--- src/rtl/instruction_sequencer.sv ---
// instruction_sequencer: loadable program memory plus a program counter that
// issues instructions to a core over a start/busy handshake. Each instruction
// is presented with a one-cycle start pulse; the sequencer then waits for the
// core's busy to rise (bounded by an acknowledge timeout) and fall again
// before issuing the next one.

`ifndef INSTRUCTION_WIDTH
`define INSTRUCTION_WIDTH 32
`endif

module instruction_sequencer #(
   parameter int INSTR_WIDTH = `INSTRUCTION_WIDTH,
   parameter int DEPTH       = 16,
   parameter int ADDR_WIDTH  = 4,
   parameter int ACK_TIMEOUT = 8
) (
   input  logic                   clk,
   input  logic                   reset,
   input  logic                   load_we,
   input  logic [ADDR_WIDTH-1:0]  load_addr,
   input  logic [INSTR_WIDTH-1:0] load_data,
   input  logic                   run,
   input  logic [ADDR_WIDTH:0]    run_length,
   input  logic                   abort,
   input  logic                   coreBusy,
   output logic [INSTR_WIDTH-1:0] instructionOut,
   output logic                   start,
   output logic                   running,
   output logic                   done,
   output logic                   timeoutError,
   output logic [ADDR_WIDTH-1:0]  pc,
   output logic [ADDR_WIDTH:0]    issuedCount
);

   localparam int CNT_WIDTH = $clog2(ACK_TIMEOUT + 1);
   localparam logic [CNT_WIDTH-1:0]  ACK_LAST  = CNT_WIDTH'(ACK_TIMEOUT - 1);
   localparam logic [ADDR_WIDTH:0]   DEPTH_LEN = (ADDR_WIDTH + 1)'(DEPTH);

   typedef enum logic [2:0] {
      S_IDLE  = 3'd0,
      S_ISSUE = 3'd1,
      S_ACK   = 3'd2,
      S_EXEC  = 3'd3,
      S_DONE  = 3'd4
   } state_t;

   state_t                 state, state_next;
   logic [INSTR_WIDTH-1:0] mem [DEPTH];
   logic [ADDR_WIDTH:0]    length, length_next;
   logic [ADDR_WIDTH-1:0]  pc_next;
   logic [ADDR_WIDTH:0]    issued_next;
   logic [CNT_WIDTH-1:0]   ack_cnt, ack_cnt_next;
   logic                   abort_pend, abort_pend_next;
   logic                   timeout_next;

   // Program memory write port; the program can only change while idle.
   always_ff @(posedge clk) begin
      if (load_we && (state == S_IDLE)) begin
         mem[load_addr] <= load_data;
      end
   end

   // Next-state, counter and flag computation for the issue handshake.
   always_comb begin
      state_next      = state;
      length_next     = length;
      pc_next         = pc;
      issued_next     = issuedCount;
      ack_cnt_next    = ack_cnt;
      timeout_next    = timeoutError;
      abort_pend_next = abort_pend | abort;
      case (state)
         S_IDLE: begin
            abort_pend_next = 1'b0;
            if (run) begin
               length_next  = (run_length > DEPTH_LEN) ? DEPTH_LEN : run_length;
               pc_next      = '0;
               issued_next  = '0;
               timeout_next = 1'b0;
               if (run_length == '0) begin
                  state_next = S_DONE;
               end else begin
                  state_next = S_ISSUE;
               end
            end else begin
               state_next = S_IDLE;
            end
         end
         S_ISSUE: begin
            ack_cnt_next = '0;
            state_next   = S_ACK;
         end
         S_ACK: begin
            if (coreBusy) begin
               state_next = S_EXEC;
            end else if (ack_cnt == ACK_LAST) begin
               timeout_next = 1'b1;
               state_next   = S_DONE;
            end else begin
               ack_cnt_next = ack_cnt + CNT_WIDTH'(1);
            end
         end
         S_EXEC: begin
            if (!coreBusy) begin
               issued_next = issuedCount + (ADDR_WIDTH + 1)'(1);
               pc_next     = pc + ADDR_WIDTH'(1);
               // An abort raised in this very cycle counts as already seen.
               if ((issued_next == length) || abort_pend || abort) begin
                  state_next = S_DONE;
               end else begin
                  state_next = S_ISSUE;
               end
            end else begin
               state_next = S_EXEC;
            end
         end
         S_DONE: begin
            state_next = S_IDLE;
         end
         default: begin
            state_next = S_IDLE;
         end
      endcase
   end

   // State register and registered outputs, derived from the next state so
   // start/running/done line up exactly with the state they describe.
   always_ff @(posedge clk) begin
      if (!reset) begin
         state          <= S_IDLE;
         length         <= '0;
         pc             <= '0;
         issuedCount    <= '0;
         ack_cnt        <= '0;
         abort_pend     <= 1'b0;
         timeoutError   <= 1'b0;
         start          <= 1'b0;
         running        <= 1'b0;
         done           <= 1'b0;
         instructionOut <= '0;
      end else begin
         state        <= state_next;
         length       <= length_next;
         pc           <= pc_next;
         issuedCount  <= issued_next;
         ack_cnt      <= ack_cnt_next;
         abort_pend   <= abort_pend_next;
         timeoutError <= timeout_next;
         start        <= (state_next == S_ISSUE);
         running      <= (state_next != S_IDLE);
         done         <= (state_next == S_DONE);
         if (state_next == S_ISSUE) begin
            instructionOut <= mem[pc_next];
         end else begin
            instructionOut <= instructionOut;
         end
      end
   end

endmodule
--- config.mk ---
export PLATFORM = ihp-sg13g2
export DESIGN_NAME = instruction_sequencer
export DESIGN_NICKNAME = d
export VERILOG_FILES = /design/src/rtl/instruction_sequencer.sv
export SDC_FILE = /design/constraint.sdc
export NUM_CORES = 1
export LEC_CHECK = 0
export BUFFER_PORTS_ARGS = -buffer_cell sg13g2_buf_1
export CAP_MARGIN = 20
export CORE_ASPECT_RATIO = 0.7
export CORE_MARGIN = 18
export CORE_UTILIZATION = 50
export CTS_BUF_LIST = sg13g2_buf_16
export DETAILED_ROUTE_END_ITERATION = 10
export PLACE_DENSITY_LB_ADDON = 0.2
export SLEW_MARGIN = 30
export SYNTH_ARGS = -nofsm -noshare
export SYNTH_HDL_FRONTEND = slang
export SYNTH_SLANG_ARGS = --single-unit
--- constraint.sdc ---
create_clock -name clk -period 3.1 [get_ports clk]
set_clock_uncertainty 0.05 [all_clocks]
set_input_delay 0.465 -clock clk [delete_from_list [all_inputs] [get_ports clk]]
set_output_delay 0.465 -clock clk [all_outputs]
set_load 0.05 [all_outputs]
==> run metrics, run 1 <==
clock root cell=buf_16; area growth from synthesis to layout=18.3%; dpl cells=2900; initial antenna violation count=0; worst stage delay on the critical path=360 ps; number of global-route vias before repair=19900; compound-cell area share of the yosys netlist=6.44%; Seq pwr share=59.5%; CTS Hold Bufs=0; CTS tree=built; CTS Buf Count=89; Syn Inst Count=2187; crit path kind=reg2reg; RSZ-0062 raised after global routing=no; Max Slew Vio Count=0; clk sink count=569; Die Wd=411 um; first-pass GRT wire length=152000 um; post-CTS setup buffer count=0; final setup vio count=0; failing checks=fanout limit; First DRT Iteration DRCs=886; fraction of the mapped netlist area in simple logic gates=8.44%; Final Hold Violating Endpoints=0; Synth Flop Type=dfrbpq_1; worst-skew pair later-pin latency=330 ps; CP cell instances=buf_1 > nor2_1 > nand2_1 > nor2_1 > nor3_2 > nor2_1 > buf_2 > buf_2 > nand4_1 > nand4_1; Cell Area, Synth=0.0493 mm2; Mapped Avg Cell Area=22.5 um2; DRT Pass-1 Iters=5; fin crit share=79.3%; DIE AREA=0.123 mm2; core area=0.0978 mm2; highest clock rate=407 MHz; grt total ovfl=0; sw frac=17.7%; depth of the CTS H-tree=4; Gates resized, CTS repair=0; Worst-Margin Slew=693 ps; die height=299 um; Leak Pwr=2850 nW; DRC viols=0; Switching Power=4.01 mW; post-DP HPWL=75900 um; hold slack=231 ps; Top Ports=92; diode count=0; largest net degree at the start of global routing=17; Crit path arrival time=2590 ps; Antenna Nets Post-Route=0; CTS clk-pin slew, worst paths=20 ps; cell mode on critical path=nor2_1; nets=3038; status=finished, violations left; TNS Setup=0 ps; Worst Hold Class=reg2reg; max-fanout violation count=1; port bufs=91; via/cell ratio=6.15; via count=18400; Power Dens Cells=389 mW/mm2; Max VDD drop=0.0113 V; post-synthesis xor/xnor area fraction=0.118%; gr usage total=10.6%; Filler cells=4791; synth unique cells=33; total wire length=101000 um; Placement Setup Slack=508 ps; Slew headroom=72.4%; average wire per standard cell=33.6 um; CP top delay family=simple AND/OR/NAND/NOR gates; fin cells=2999; MaxCap Viol Count=0; power share of the clock group=30.2%; combinational family with the most area after synthesis=multiplexers; #FFs+latches synth=569; clock buffer depth=3; CP Launch Type=register; sequential fraction of the synthesis area=56.5%; CP required=3240 ps; CP endpoint kind=register; layout cell share with drive strength beyond 1=6.34%; YS warnings=1; combinational power share=10.3%; num rows=69; CP Buf/Inv Count=3; Tap Count=0; internal power=18.7 mW; post-layout min period=2460 ps; mux cell area share after synthesis=22.8%; most frequent cells in the layout=dfrbpq_1 (569), tiehi (569), mux2_1 (486); slack of the critical path=643 ps; initial core utilization=50.4%; Critical Path Fanout Max=8; routability cong.=0.456; Critical Path Slowest Stage Cell=nand4_1
[layout make-up]
| class | instances | area (um2) | share of cell area (%) |
|---|---|---|---|
| clock buffers | 98 | 4450 | 7.62 |
| clock inverters | 1 | 5.44 | 0.00933 |
| inverters | 41 | 225 | 0.386 |
| multi-input cells | 1327 | 18700 | 32.0 |
| flip-flops and latches | 569 | 27900 | 47.8 |
| tie cells | 569 | 4130 | 7.08 |
| repair buffers | 394 | 3000 | 5.15 |
[cells by family (layout without fill, tap and decap cells)]
logic type             Yosys count  count (layout)
AO/OA/AOI/OAI                  328             328
buffers and inverters          290             534
other                            1             569
XOR/XNOR                         4               4
AND/OR/NAND/NOR                445             445
multiplexers                   550             550
flip-flops                     569             569
[power by group through the flow]
stage                     sequential, mW  combinational [mW]  clock (mW)
after floorplan                     13.3                1.86           0
after global placement              13.5                2.23           0
after detailed placement            13.6                2.29           0
after CTS                           13.5                2.32        6.89
after global routing                13.6                2.55        7.15
final                               13.5                2.34        6.85
[registers in the layout, summed over array words and instances, names as in the netlist]
signal	flops
pc	4
timeoutError	1
mem	512
done	1
state	2
running	1
instructionOut	32
length	5
ack_cnt	4
issuedCount	5
start	1
abort_pend	1
[metal layers]
| layer | vias up | share of wire, % | routed length, um | GRT usage [%] |
|---|---|---|---|---|
| Metal1 | 9373 | - | - | - |
| Metal2 | 8732 | 50 | 50700 | 24.4 |
| Metal3 | 318 | 47 | 47700 | 18.3 |
| Metal4 | 15 | 2.1 | 2100 | 0.117 |
| Metal5 | - | 0.15 | 156 | 0 |
[final timing paths]
| path | cells after the start | end | start | slack [ps] |
|---|---|---|---|---|
| setup / recovery | 10 | instructionOut[3] | state[0] | 640 |
| hold / removal | 2 | timeoutError | timeoutError | 230 |
| setup reg to reg | 10 | instructionOut[3] | state[0] | 640 |
| hold reg to reg | 2 | timeoutError | timeoutError | 230 |
[worst register-to-register path: cells and delay by family, from the launching register on]
kind / cells / stage delay, ps
simple gates: 7 / 1420
buf+inv: 3 / 640
flops: 1 / 220
[metrics by stage]
| step | util [%] | power (mW) | cell area (um2) |
|---|---|---|---|
| CTS | 59.7 | 22.7 | 58300 |
| global placement | 55.1 | 15.7 | 53900 |
| global route | 59.7 | 23.3 | 58300 |
| finish | 59.7 | 22.7 | 58300 |
| detailed placement | 55.1 | 15.8 | 53900 |
| floorplan | - | 15.2 | 53400 |
[synthesized netlist by cell type, types with 64 or more instances]
cell type / n / share of area, %
a21oi_1: 151 / 2.8
mux2_1: 486 / 18
or2_1: 67 / 1.2
nand3_1: 72 / 1.3
dfrbpq_1: 569 / 57
o21ai_1: 75 / 1.4
buf_2: 91 / 1.7
nand2b_1: 74 / 1.4
nand4_1: 69 / 1.5
a22oi_1: 96 / 2.1
mux4_1: 64 / 4.9
buf_1: 108 / 1.6
(Power assumes the default switching activity.)
==> run 2: changes to the inputs <==
--- a/config.mk
+++ b/config.mk
@@ -5,6 +5,7 @@
 export SDC_FILE = /design/constraint.sdc
 export NUM_CORES = 1
 export LEC_CHECK = 0
+export ABC_AREA = 1
 export BUFFER_PORTS_ARGS = -buffer_cell sg13g2_buf_1
 export CAP_MARGIN = 20
 export CORE_ASPECT_RATIO = 0.7
==> constraint.sdc (replaced) <==
create_clock -name clk -period 2.3 [get_ports clk]
set_clock_uncertainty 0.05 [all_clocks]
set_input_delay 0.345 -clock clk [delete_from_list [all_inputs] [get_ports clk]]
set_output_delay 0.345 -clock clk [all_outputs]
set_load 0.05 [all_outputs]
==> run metrics, run 2 <==
sequential fraction of the synthesis area=51.7%; CP required=2460 ps; CTS Hold Bufs=0; clk sink count=569; RSZ-0062 raised after global routing=no; clock root cell=buf_16; most frequent cells in the layout=nand2_1 (596), dfrbpq_1 (569), tiehi (569); highest clock rate=480 MHz; post-CTS setup buffer count=0; nets=4329; top cell type's share of synthesized area=51.7%; Max VDD drop=0.0180 V; num rows=72; routability cong.=0.458; number of global-route vias before repair=24800; crit path kind=reg2reg; clock buffer depth=3; Syn Inst Count=3358; Top Ports=92; largest cells by area after synthesis=dfrbpq_1 (52%), nand3_1 (8.9%), o21ai_1 (8.7%); status=finished, violations left; most frequent cell after synthesis=nand2_1; Die Wd=428 um; DRC viols=0; initial antenna violation count=0; worst-skew pair later-pin latency=330 ps; MaxCap Viol Count=0; total wire length=114000 um; CP endpoint kind=register; core area=0.107 mm2; average wire per standard cell=26.6 um; Gates resized, CTS repair=0; initial core utilization=50.5%; grt total ovfl=0; top flop regs=mem (512), instructionOut (32); Hold Crit Depth=3; Hold Crit Endpoint=length[0]; Mapped Avg Cell Area=16.0 um2; CP Launch Type=register; DRT Pass-1 Iters=5; Max Slew Vio Count=0; port bufs=91; first-pass GRT wire length=173000 um; Worst Hold Class=in2reg; Leak Pwr=3100 nW; TNS Setup=0 ps; Slew headroom=81.5%; Synth Flop Type=dfrbpq_1; Filler cells=5727; hold slack=168 ps; synth unique cells=33; CTS clk-pin slew, worst paths=30 ps; fin crit share=90.6%; First DRT Iteration DRCs=1252; Critical Path Fanout Max=8; via/cell ratio=5.69; #FFs+latches synth=569; Cell Area, Synth=0.0539 mm2; Power Dens Cells=497 mW/mm2; Tap Count=0; commonest non-fill, non-tap cell in the layout=nand2_1; gr usage total=11.0%; Final Hold Violating Endpoints=0; layout cell share with drive strength beyond 1=7.79%; HP Start=run_length[0]; area growth from synthesis to layout=16.4%; reg-to-reg slack, setup=220 ps; largest net degree at the start of global routing=17; post-synth top area cell=dfrbpq_1; Antenna Nets Post-Route=0; CTS tree=built; diode count=0; YS warnings=1; CTS Buf Count=89; post-layout min period=2080 ps; footprint of the multi-input gates=0.0204 mm2; depth of the CTS H-tree=4; largest reg by FF count=mem; Sequential Area=0.0279 mm2; Commonest cells post-synth=nand2_1 (596), dfrbpq_1 (569), nand3_1 (526); max-fanout violation count=1; Worst R2R Start=done; post-DP HPWL=86900 um; Critical R2R Capture=instructionOut[19]; worst r2r path cells=14; final setup vio count=0; failing checks=fanout limit; max reg flops=512; via count=24400; Crit path arrival time=2250 ps; die height=311 um; DIE AREA=0.133 mm2; Worst-Margin Slew=464 ps
## run 2: cell count changes after synthesis, sizes merged, moves of 56 or more
cell / delta
buf: +56
nand2: +559
or2: -66
a21oi: -109
inv: +173
nand3: +454
nand4: -68
nand2b: +154
nor2b: +60
o21ai: +443
a22oi: -92
mux4: -64
mux2: -486
nand3b: +152
## run 2: kinds of logic after synthesis
family          synth area share [%]
other cells                   0.0135
simple gates                    28.2
buf+inv                         10.4
compound gates                  9.51
flops                           51.7
xor+xnor                      0.0539
## run 2: where the power goes
part | switching [mW] | internal (mW)
combinational | 2.06 | 1.85
sequential | 0.954 | 17.0
clock | 3.08 | 6.18
total | 6.09 | 25.1
## run 2: critical path, stage by stage, from the launching register on
cell and delay (ps):
dfrbpq_1 240, nor2_2 100, nand3_1 210, nand2_1 100, nand2_2 220, nand2_2 140, buf_2 190, buf_1 190
nand2b_1 110, nand3_1 70, nand3_1 100, nand3_1 70, nand2_2 60, nor2b_2 80, nor2b_2 40
## run 2: worst max-delay path by stage
stage                   from            endpoint
floorplan               done  instructionOut[24]
global placement    coreBusy   instructionOut[6]
detailed placement  coreBusy  instructionOut[11]
CTS                     done   instructionOut[3]
global route            done  instructionOut[11]
finish                  done  instructionOut[19]
## run 2: routing by layer
layer	global-route usage [%]	routed length, um
Metal4	0.169	2890
Metal5	0	29
Metal2	24.3	55600
Metal3	19.7	55600
## run 2: area by class of cell
type,count,area share (%)
clock inverters,1,0.00868
inverters,214,1.91
repair buffers,570,7.48
clock buffers,98,7.09
flip-flops and latches,569,44.4
tie cells,569,6.59
multi-input cells,2269,32.5
## run 2: through the flow
stage                     instance area, um2  util (%)  setup slack (ps)  power [mW]  std cells
after floorplan                        58000         -               662        20.9       3926
after global placement                 58300      54.7               159        21.8       4191
after detailed placement               58300      54.7               120        21.9       4191
after CTS                              62700      58.8               226        31.2       4290
after global routing                   62700      58.8              2.80        32.3       4290
final                                  62700      58.8               216        31.2       4290
